File: src/rtl/iguana_pkg.sv
// Purpose: shared types and default timing constants for the iguana GPIO/USB pad mux.
// Latency: n/a (declarations only).
// Backpressure: n/a.
package iguana_pkg;

  // Pad-ownership FSM encoding; the value is exported directly on state_o.
  typedef enum logic [1:0] {
    IOMUX_GPIO    = 2'd0,
    IOMUX_GUARD_U = 2'd1,
    IOMUX_USB     = 2'd2,
    IOMUX_GUARD_G = 2'd3
  } iomux_state_e;

  localparam int unsigned IomuxDebounceCycles = 1024;
  localparam int unsigned IomuxGuardCycles    = 16;

endpackage

File: src/rtl/iguana_iomux_ctrl_if.sv
// Purpose: line/drive bundle between the pad mux and the USB controller ports.
// Latency: n/a (wires only).
// Backpressure: none; plain level signals.
interface iguana_iomux_ctrl_if #(
  parameter int unsigned NumPorts = 2
);

  logic [NumPorts-1:0] usb_dm_o;     // line value seen by the controller
  logic [NumPorts-1:0] usb_dp_o;
  logic [NumPorts-1:0] usb_dm_i;     // controller drive value
  logic [NumPorts-1:0] usb_dp_i;
  logic [NumPorts-1:0] usb_dm_oe_i;  // controller output enable
  logic [NumPorts-1:0] usb_dp_oe_i;

  // USB controller side
  modport master (
    input  usb_dm_o, usb_dp_o,
    output usb_dm_i, usb_dp_i, usb_dm_oe_i, usb_dp_oe_i
  );

  // Pad mux side
  modport slave (
    output usb_dm_o, usb_dp_o,
    input  usb_dm_i, usb_dp_i, usb_dm_oe_i, usb_dp_oe_i
  );

endinterface

File: src/rtl/iguana_iomux_debounce.sv
// Purpose: synchronise the asynchronous USB-select pin and accept a change only after it holds steady.
// Latency: stable_o follows a clean pin edge SyncStages+DebounceCycles cycles later.
// Backpressure: none.
module iguana_iomux_debounce
  import iguana_pkg::*;
#(
  parameter int unsigned SyncStages     = 2,
  parameter int unsigned DebounceCycles = IomuxDebounceCycles
) (
  input  logic clk_i,
  input  logic rst_i,
  input  logic pin_i,
  output logic stable_o
);

  localparam int unsigned    CntW    = $clog2(DebounceCycles + 1);
  localparam logic [CntW-1:0] CntLast = CntW'(DebounceCycles - 1);

  logic [SyncStages-1:0] sync_q, sync_d;
  logic                  synced;
  logic                  stable_q, stable_d;
  logic [CntW-1:0]       cnt_q, cnt_d;

  assign synced   = sync_q[SyncStages-1];
  assign stable_o = stable_q;

  // Shift the raw pin through the synchroniser chain.
  always_comb begin
    sync_d = {sync_q[SyncStages-2:0], pin_i};
  end

  // Count consecutive cycles the synced pin disagrees with the accepted value; any agreement restarts.
  always_comb begin
    stable_d = stable_q;
    cnt_d    = cnt_q;
    if (synced == stable_q) begin
      cnt_d = '0;
    end else if (cnt_q == CntLast) begin
      stable_d = synced;
      cnt_d    = '0;
    end else begin
      cnt_d = cnt_q + CntW'(1);
    end
  end

  // Register synchroniser, accepted value and counter.
  always_ff @(posedge clk_i) begin
    if (rst_i) begin
      sync_q   <= '0;
      stable_q <= 1'b0;
      cnt_q    <= '0;
    end else begin
      sync_q   <= sync_d;
      stable_q <= stable_d;
      cnt_q    <= cnt_d;
    end
  end

endmodule

File: src/rtl/iguana_iomux_ctrl.sv
// Purpose: hand shared pads between SoC GPIO and USB ports via a tri-stated guard phase.
// Latency: override request acts next cycle; pin request after sync+debounce; handover takes GuardCycles.
// Backpressure: none; the mux datapath is combinational from the registered owner state.
module iguana_iomux_ctrl
  import iguana_pkg::*;
#(
  parameter int unsigned GpioWidth      = 32,
  parameter int unsigned NumPorts       = 2,
  parameter int unsigned PortPinBase    = 1,
  parameter int unsigned SelPin         = 0,
  parameter int unsigned SyncStages     = 2,
  parameter int unsigned DebounceCycles = IomuxDebounceCycles,
  parameter int unsigned GuardCycles    = IomuxGuardCycles
) (
  input  logic                 clk_i,
  input  logic                 rst_i,
  input  logic                 sw_ovr_en_i,
  input  logic                 sw_usb_sel_i,
  input  logic [GpioWidth-1:0] pad_gpio_i,
  output logic [GpioWidth-1:0] pad_gpio_o,
  output logic [GpioWidth-1:0] pad_gpio_en_o,
  output logic [GpioWidth-1:0] soc_gpio_o,
  input  logic [GpioWidth-1:0] soc_gpio_i,
  input  logic [GpioWidth-1:0] soc_gpio_en_i,
  iguana_iomux_ctrl_if.slave   usb,
  output logic                 usb_active_o,
  output logic [1:0]           state_o
);

  localparam int unsigned     ShW      = 2 * NumPorts;
  localparam int unsigned     GcntW    = $clog2(GuardCycles + 1);
  localparam logic [GcntW-1:0] GcntLast = GcntW'(GuardCycles - 1);

  localparam logic [1:0] ST_GPIO    = IOMUX_GPIO;
  localparam logic [1:0] ST_GUARD_U = IOMUX_GUARD_U;
  localparam logic [1:0] ST_USB     = IOMUX_USB;
  localparam logic [1:0] ST_GUARD_G = IOMUX_GUARD_G;

  // Parameter sanity: shared block must fit and must not swallow the select pin.
  if (PortPinBase + ShW > GpioWidth) begin : g_err_range
    $error("iguana_iomux_ctrl: shared pads exceed GpioWidth");
  end
  if (SelPin >= PortPinBase && SelPin < PortPinBase + ShW) begin : g_err_selpin
    $error("iguana_iomux_ctrl: SelPin lies inside the shared pad range");
  end
  if (DebounceCycles < 1) begin : g_err_debounce
    $error("iguana_iomux_ctrl: DebounceCycles must be >= 1");
  end
  if (GuardCycles < 1) begin : g_err_guard
    $error("iguana_iomux_ctrl: GuardCycles must be >= 1");
  end
  if (SyncStages < 2) begin : g_err_sync
    $error("iguana_iomux_ctrl: SyncStages must be >= 2");
  end

  logic             stable;
  logic             req;
  logic [1:0]       state_q, state_d;
  logic [GcntW-1:0] gcnt_q, gcnt_d;
  logic             usb_active_q, usb_active_d;

  // Shared pads packed as {.., dp1, dm1, dp0, dm0}, matching pad order from PortPinBase upwards.
  logic [ShW-1:0]      usb_pad_dat, usb_pad_en, pad_shared;
  logic [NumPorts-1:0] line_dm, line_dp;

  iguana_iomux_debounce #(
    .SyncStages     (SyncStages),
    .DebounceCycles (DebounceCycles)
  ) u_debounce (
    .clk_i    (clk_i),
    .rst_i    (rst_i),
    .pin_i    (pad_gpio_i[SelPin]),
    .stable_o (stable)
  );

  assign req        = sw_ovr_en_i ? sw_usb_sel_i : stable;
  assign pad_shared = pad_gpio_i[PortPinBase +: ShW];

  for (genvar p = 0; p < NumPorts; p++) begin : g_port
    assign usb_pad_dat[2*p]   = usb.usb_dm_i[p];
    assign usb_pad_dat[2*p+1] = usb.usb_dp_i[p];
    assign usb_pad_en[2*p]    = usb.usb_dm_oe_i[p];
    assign usb_pad_en[2*p+1]  = usb.usb_dp_oe_i[p];
    assign line_dm[p]         = pad_shared[2*p];
    assign line_dp[p]         = pad_shared[2*p+1];
  end

  // Ownership FSM: every GPIO<->USB move passes through a full tri-state guard; only GUARD_U may abort.
  always_comb begin
    state_d = state_q;
    gcnt_d  = gcnt_q;
    case (state_q)
      ST_GPIO: begin
        if (req) begin
          state_d = ST_GUARD_U;
          gcnt_d  = '0;
        end
      end
      ST_GUARD_U: begin
        if (!req) begin
          state_d = ST_GPIO;
        end else if (gcnt_q == GcntLast) begin
          state_d = ST_USB;
        end else begin
          gcnt_d = gcnt_q + GcntW'(1);
        end
      end
      ST_USB: begin
        if (!req) begin
          state_d = ST_GUARD_G;
          gcnt_d  = '0;
        end
      end
      ST_GUARD_G: begin
        if (gcnt_q == GcntLast) begin
          state_d = ST_GPIO;
        end else begin
          gcnt_d = gcnt_q + GcntW'(1);
        end
      end
    endcase
    usb_active_d = (state_d == ST_USB);
  end

  // State, guard counter and the registered USB-active flag.
  always_ff @(posedge clk_i) begin
    if (rst_i) begin
      state_q      <= ST_GPIO;
      gcnt_q       <= '0;
      usb_active_q <= 1'b0;
    end else begin
      state_q      <= state_d;
      gcnt_q       <= gcnt_d;
      usb_active_q <= usb_active_d;
    end
  end

  assign state_o      = state_q;
  assign usb_active_o = usb_active_q;

  // Pad mux: SoC owns everything by default; shared block is overridden by USB or tri-stated in guards.
  always_comb begin
    pad_gpio_o    = soc_gpio_i;
    pad_gpio_en_o = soc_gpio_en_i;
    soc_gpio_o    = pad_gpio_i;
    usb.usb_dm_o  = '0;
    usb.usb_dp_o  = '1;
    case (state_q)
      ST_USB: begin
        pad_gpio_o[PortPinBase +: ShW]    = usb_pad_dat;
        pad_gpio_en_o[PortPinBase +: ShW] = usb_pad_en;
        soc_gpio_o[PortPinBase +: ShW]    = '0;
        usb.usb_dm_o                      = line_dm;
        usb.usb_dp_o                      = line_dp;
      end
      ST_GUARD_U, ST_GUARD_G: begin
        pad_gpio_o[PortPinBase +: ShW]    = '0;
        pad_gpio_en_o[PortPinBase +: ShW] = '0;
        soc_gpio_o[PortPinBase +: ShW]    = '0;
      end
      default: begin
      end
    endcase
    pad_gpio_en_o[SelPin] = 1'b0;
  end

endmodule

File: src/flat_wrapper.sv
// flat-port wrapper written by rule: the top's interface ports become plain ports
module iguana_iomux_ctrl_flat import iguana_pkg::*;
#(
  parameter int unsigned GpioWidth      = 32,
  parameter int unsigned NumPorts       = 2,
  parameter int unsigned PortPinBase    = 1,
  parameter int unsigned SelPin         = 0,
  parameter int unsigned SyncStages     = 2,
  parameter int unsigned DebounceCycles = IomuxDebounceCycles,
  parameter int unsigned GuardCycles    = IomuxGuardCycles
)
  (clk_i, rst_i, sw_ovr_en_i, sw_usb_sel_i, pad_gpio_i, pad_gpio_o, pad_gpio_en_o, soc_gpio_o, soc_gpio_i, soc_gpio_en_i, usb_active_o, state_o, usb_usb_dm_o, usb_usb_dp_o, usb_usb_dm_i, usb_usb_dp_i, usb_usb_dm_oe_i, usb_usb_dp_oe_i);
  iguana_iomux_ctrl_if #(.NumPorts(NumPorts)) usb_i ();
  input  logic clk_i;
  input  logic rst_i;
  input  logic sw_ovr_en_i;
  input  logic sw_usb_sel_i;
  input  logic [GpioWidth-1:0] pad_gpio_i;
  output logic [GpioWidth-1:0] pad_gpio_o;
  output logic [GpioWidth-1:0] pad_gpio_en_o;
  output logic [GpioWidth-1:0] soc_gpio_o;
  input  logic [GpioWidth-1:0] soc_gpio_i;
  input  logic [GpioWidth-1:0] soc_gpio_en_i;
  output logic usb_active_o;
  output logic [1:0] state_o;
  output wire logic [$bits(usb_i.usb_dm_o)-1:0] usb_usb_dm_o;
  output wire logic [$bits(usb_i.usb_dp_o)-1:0] usb_usb_dp_o;
  input wire logic [$bits(usb_i.usb_dm_i)-1:0] usb_usb_dm_i;
  input wire logic [$bits(usb_i.usb_dp_i)-1:0] usb_usb_dp_i;
  input wire logic [$bits(usb_i.usb_dm_oe_i)-1:0] usb_usb_dm_oe_i;
  input wire logic [$bits(usb_i.usb_dp_oe_i)-1:0] usb_usb_dp_oe_i;
  assign usb_usb_dm_o = usb_i.usb_dm_o;
  assign usb_usb_dp_o = usb_i.usb_dp_o;
  assign usb_i.usb_dm_i = usb_usb_dm_i;
  assign usb_i.usb_dp_i = usb_usb_dp_i;
  assign usb_i.usb_dm_oe_i = usb_usb_dm_oe_i;
  assign usb_i.usb_dp_oe_i = usb_usb_dp_oe_i;
  iguana_iomux_ctrl #(.GpioWidth(GpioWidth), .NumPorts(NumPorts), .PortPinBase(PortPinBase), .SelPin(SelPin), .SyncStages(SyncStages), .DebounceCycles(DebounceCycles), .GuardCycles(GuardCycles)) u_core (.clk_i(clk_i), .rst_i(rst_i), .sw_ovr_en_i(sw_ovr_en_i), .sw_usb_sel_i(sw_usb_sel_i), .pad_gpio_i(pad_gpio_i), .pad_gpio_o(pad_gpio_o), .pad_gpio_en_o(pad_gpio_en_o), .soc_gpio_o(soc_gpio_o), .soc_gpio_i(soc_gpio_i), .soc_gpio_en_i(soc_gpio_en_i), .usb(usb_i), .usb_active_o(usb_active_o), .state_o(state_o));
endmodule
File: config.mk
export PLATFORM = asap7
export DESIGN_NAME = iguana_iomux_ctrl_flat
export DESIGN_NICKNAME = d
export VERILOG_FILES = /design/src/rtl/iguana_pkg.sv /design/src/rtl/iguana_iomux_ctrl_if.sv /design/src/rtl/iguana_iomux_debounce.sv /design/src/rtl/iguana_iomux_ctrl.sv /design/src/flat_wrapper.sv
export SDC_FILE = /design/constraint.sdc
export NUM_CORES = 1
export LEC_CHECK = 0
export ABC_AREA = 0
export BUFFER_PORTS_ARGS = -buffer_cell BUFx2_ASAP7_75t_R
export CORE_MARGIN = 1.2
export CORE_UTILIZATION = 37
export CORNER = TC
export CTS_BUF_LIST = BUFx16f_ASAP7_75t_R
export DETAILED_ROUTE_END_ITERATION = 10
export GPL_TIMING_DRIVEN = 0
export PLACE_DENSITY = 0.82
export REMOVE_ABC_BUFFERS = 1
export SYNTH_ARGS = -nofsm -noshare
export SYNTH_HDL_FRONTEND = slang
export SYNTH_SLANG_ARGS = --single-unit
File: constraint.sdc
# times in ps, capacitances in fF
create_clock -name clk_i -period 343 [get_ports clk_i]
set_clock_uncertainty 5 [all_clocks]
set_input_delay 0 -clock clk_i [delete_from_list [all_inputs] [get_ports clk_i]]
set_output_delay 0 -clock clk_i [all_outputs]
set_load 2 [all_outputs]
## After elaboration in Yosys (flattened, before gate mapping)

Index checks and enable logic that the tools add are counted.

- Add/sub/neg operators: 2
- Eq/ne operators: 10
- Mux-type cells: 17
- Bitwise operators: 1
- Reductions and logical operators: 6

Operators by type and width:

| operator | number |
|---|---|
| $mux W5 | 4 |
| $pmux W5 S4 | 1 |
| $pmux W4 S2 | 2 |
| $mux W2 | 7 |
| $add A11 B1 Y11 const B | 1 |
| $eq A11 B10 Y1 const B | 1 |
| $pmux W2 S4 | 1 |
| $eq A2 B2 Y1 const B | 3 |
| $reduce_or A3 Y1 | 2 |
| $add A5 B1 Y5 const B | 1 |
| $eq A5 B4 Y1 const B | 1 |
| $mux W4 | 1 |
| $ne A2 B1 Y1 const B | 2 |
| $reduce_and A3 Y1 | 1 |
| $eq A2 B1 Y1 const B | 1 |
| $logic_not A2 Y1 | 1 |
| $ne A2 B2 Y1 const B | 1 |
| $reduce_and A2 Y1 | 1 |
| $reduce_or A2 Y1 | 1 |
| $eq A1 B1 Y1 | 1 |
| $mux W1 | 1 |
| $not A1 Y1 | 1 |

- Register bits after elaboration: 22
- Bits of input ports: 108
- Output and inout port bits: 103
- Word-level logic and storage cells: 42

## Logic depth before layout (Yosys ltp)

- Depth in word-level cells: 5
- Depth in mapped cells: 5
- Gate-level depth less buffers: 4

## Modules after synthesis

Synthesis repeated with hierarchy kept, for this count alone.

- Cell total of the unflattened synthesis: 224
- Area total of the unflattened synthesis: 23.955 um2

By module, submodules not included:

| module | times used | cells an instance | area each (um2) | seq. area each (um2) |
|---|---|---|---|---|
| iguana_iomux_ctrl | 1 | 169 | 15.703 | 2.333 |
| iguana_iomux_debounce | 1 | 55 | 8.252 | 4.082 |

## Worst setup path after synthesis

No wires, ideal clock.

- Path type: register to register
- Start: register u_core.u_debounce.cnt_q[0]
- End: register u_core.u_debounce.stable_q, in the netlist u_core.u_debounce.stable_o
- Setup time: 20.2 ps
- Arrival: 224.3 ps
- Required time: 317.8 ps
- Slack: 93.6 ps
- Stages on the path, launching flop included: 5
- Buffers on the path: 0
- Clock period less this slack: 249.4 ps
- Cells stage by stage: DFFHQNx1 > OR5x2 > OR4x2 > NAND2x1 > OA211x2

- Longest elaborated chain between the ends: 2

RTL lines:

| element | line | RTL |
|---|---|---|
| start: declaration | iguana_iomux_debounce.sv:22 | `logic [CntW-1:0] cnt_q, cnt_d;` |
| start signal: assignment | iguana_iomux_debounce.sv:55 | `cnt_q <= cnt_d;` |
| $eq A11 B10 Y1 | iguana_iomux_debounce.sv:38 | `end else if (cnt_q == CntLast) begin` |
| $reduce_and A2 Y1 (no line) | n/a |  |
| end signal: assignment | iguana_iomux_debounce.sv:54 | `stable_q <= stable_d;` |
| end: declaration | iguana_iomux_debounce.sv:21 | `logic stable_q, stable_d;` |

Every way passes these cells.
A chain may end at the register's enable or synchronous reset.

## Final worst setup path

- Start: register u_core.state_q[1], in the netlist u_core.state_o[1]
- End: register u_core.gcnt_q[3]

- Longest elaborated chain between the ends: 3
- Elaborated cells on any way between the ends: 9
- Classes of those cells: 6 x eq/ne; 1 x mux; 2 x reduce/logical

RTL lines:

| element | line | RTL |
|---|---|---|
| start: declaration | iguana_iomux_ctrl.sv:58 | `logic [1:0] state_q, state_d;` |
| start signal: assignment | iguana_iomux_ctrl.sv:132 | `state_q <= state_d;` |
| $eq A2 B2 Y1 (tied with other cells) | iguana_iomux_ctrl.sv:92 | `case (state_q)` |
| $ne A2 B2 Y1 (no line) or $ne A2 B1 Y1 (tied branches) | n/a |  |
| $reduce_and A3 Y1 (no line) | n/a |  |
| end signal: assignment | iguana_iomux_ctrl.sv:133 | `gcnt_q <= gcnt_d;` |
| end: declaration | iguana_iomux_ctrl.sv:59 | `logic [GcntW-1:0] gcnt_q, gcnt_d;` |

Parallel ways exist; a longest one is shown, timed or not.

==> out/results.ini <==
[outcome]
status=complete, no violations

[critical_path]
critPathMaxFanout=19
crit_chain=INVx2, OA211x2, OR5x1, AOI221x1
slowest_stage=DFFHQNx1
worstPathRequired_ps=360
start_kind=flip-flop
crit_type=reg2reg
slowest_delay_ps=109
cp-end-kind=flip-flop
cp_data_arrival_time_ps=345

[cells_and_area]
seqCellArea_um2=6.42
final_cell_mix=BUFx2, AND2x2, DFFHQNx1
multi_input_area_um2=10.4
final_common_cell=BUFx2
diodes=0
area_delta_synth_final_pct=23.0
fin_util_pct=47.3
drive_gt1_share_pct=65.3
fin_area_um2=29.6
finalNonFillerCells=329
layout.nets=381
fillers=339

[timing]
drv_slew=0
hold_viol=0
rsz0062_at_grt=false
worst_slack_ps=15.3
slew_headroom_pct=54.3
setup_viol=0
min_period_ps=328
post-route-period-util_pct=95.6
hold_ws_ps=12.8
timing.fmax_mhz=3050
fin_tns_setup_ps=0
worstMarginPinSlew_ps=146

[global_routing]
grt_max_degree=20
grt_pass1_vias=2072
grtUsageTotal_pct=13.3
grt_first_pass_wirelength_um=1650
m4_usage_pct=21.7
m3_usage_pct=17.8
grt.busiest_layer=M4
grt_use_m2_pct=16.6
gr-total-overflow=0

[synthesis]
synth_seq_area_share_pct=26.7
netlist_area_um2=24.1
synthCells=228
synth.ff_latch_count=22
avgSynthCellArea_um2=0.106
synth_cell_types=31
yosys_warnings=1

[clock_tree]
clkTransAtPathRegs_ps=10
cts_tree=built
cts-buffers-inserted=3
cts_sinks=22
clkLatencyLatePin_ps=36
clockRootBuffer=BUFx16f
postCtsResizedCells=0
max-clock-path-buffers=2
cts_setup_buffers=0
hold_buffers=87
htreeDepth=1

[floorplanning]
fp.dieH_um=10.5
die-area_um2=109
initial_core_util_pct=38.4
rows=29
core_area_um2=62.6
die_x_um=10.5
ios=211

[power_and_ir_drop]
leakage_nw=26.1
vdd_drop_max_mv=2.47
power_mw=0.219
p_per_area_nw_per_um2=7410

[flow_run]
drv_cap=0

[placement]
pre_cts_slack_ps=19.4
dpl-instance-area_um2=22.3
numPlacedInstances=239
place_congestion=0.632
port_buffers=44
post-dp-hpwl_um=1100

[route]
wl_um=1240
drt_iter0_drc=47
wl_m3_um=383
vias=2156
ant_nets=0
routedWlPerCell_um=3.78
dr_wl_m4_um=384
drt-pass1-iter-count=3
wl_m2_um=272
drc=0
via_per_inst=6.55

[min_path]
hp-class=in2out

synth_stat cells:
cell | n | area, um2
BUFx2 | 89 | 6.49
AND2x2 | 22 | 1.92
DFFHQNx1 | 22 | 6.42
AND3x1 | 14 | 1.22
AO21x1 | 10 | 0.875
INVx1 | 9 | 0.394
NAND2x1 | 7 | 0.612
NOR2x1 | 6 | 0.525
OR3x1 | 6 | 0.525
AND3x2 | 4 | 0.408
OR2x2 | 4 | 0.350
OR4x1 | 4 | 0.408
OR5x1 | 3 | 0.350
XOR2x2 | 3 | 0.481
AND2x4 | 2 | 0.292
AO32x1 | 2 | 0.233
AOI211x1 | 2 | 0.350
BUFx3 | 2 | 0.175
INVx2 | 2 | 0.117
NOR3x1 | 2 | 0.321
OA211x2 | 2 | 0.233
OAI21x1 | 2 | 0.233
AND4x2 | 1 | 0.117
AO22x1 | 1 | 0.131
AOI21x1 | 1 | 0.117
AOI221x1 | 1 | 0.204
NAND3x1 | 1 | 0.160
OA21x2 | 1 | 0.102
OR4x2 | 1 | 0.117
OR5x2 | 1 | 0.131
TIELOx1 | 1 | 0.0437
per-layer routing:
metal | vias to the layer above | share of wire, %
M6 | 0 | 0
M3 | 291 | 31
M4 | 133 | 31
M7 | - | 0
M1 | 750 | -
M5 | 2 | 16
M2 | 980 | 22
report_power, final:
part	internal [mW]	switching (mW)	total, mW
Combinational	0.0264	0.0265	0.0529
Clock	0.0606	0.0269	0.0875
Sequential	0.0775	0.00127	0.0788
Total	0.165	0.0546	0.219
final timing paths:
path                            cells past startpoint                              startpoint                                endpoint  slack [ps]
worst max-delay path                                4            u_core.state_o[1]$_SDFF_PP0_           u_core.gcnt_q[3]$_SDFFE_PP0P_          15
worst min-delay path                                1                           soc_gpio_i[7]                           pad_gpio_o[7]          13
worst max register to register                      4            u_core.state_o[1]$_SDFF_PP0_           u_core.gcnt_q[3]$_SDFFE_PP0P_          15
worst min register to register                      1  u_core.u_debounce.sync_q[0]$_SDFF_PP0_  u_core.u_debounce.sync_q[1]$_SDFF_PP0_          45
worst max-delay path: cells and delay by family (launching register included):
kind | cells | cell delay [ps]
simple gates | 1 | 51
buf+inv | 1 | 57
compound gates | 2 | 84
flops | 1 | 109
flip-flops by register name, summed over array words and instances (netlist names):
register	cells
u_core.u_debounce.sync_q	2
u_core.u_debounce.cnt_q	11
u_core.state_o	2
u_core.gcnt_q	5
u_core.usb_active_o	1
u_core.u_debounce.stable_o	1
logic make-up after synthesis:
kind of cell,after synthesis,synth area share [%]
other,1,0.182
and+or+nand+nor,78,31.0
buffers and inverters,102,29.8
xor gates and xnor gates,3,2.00
AOI/OAI and AO/OA,22,10.3
DFF,22,26.7
final cells by class:
cell class / instances / share of cell area [%]
multi-input combinational: 103 / 35.2
timing repair buffer: 131 / 32.3
sequential: 22 / 21.7
tap: 58 / 5.71
clock buffer: 3 / 3.25
inverter: 11 / 1.72
tie: 1 / 0.148
No activity file was read; power rests on OpenSTA's default activity.
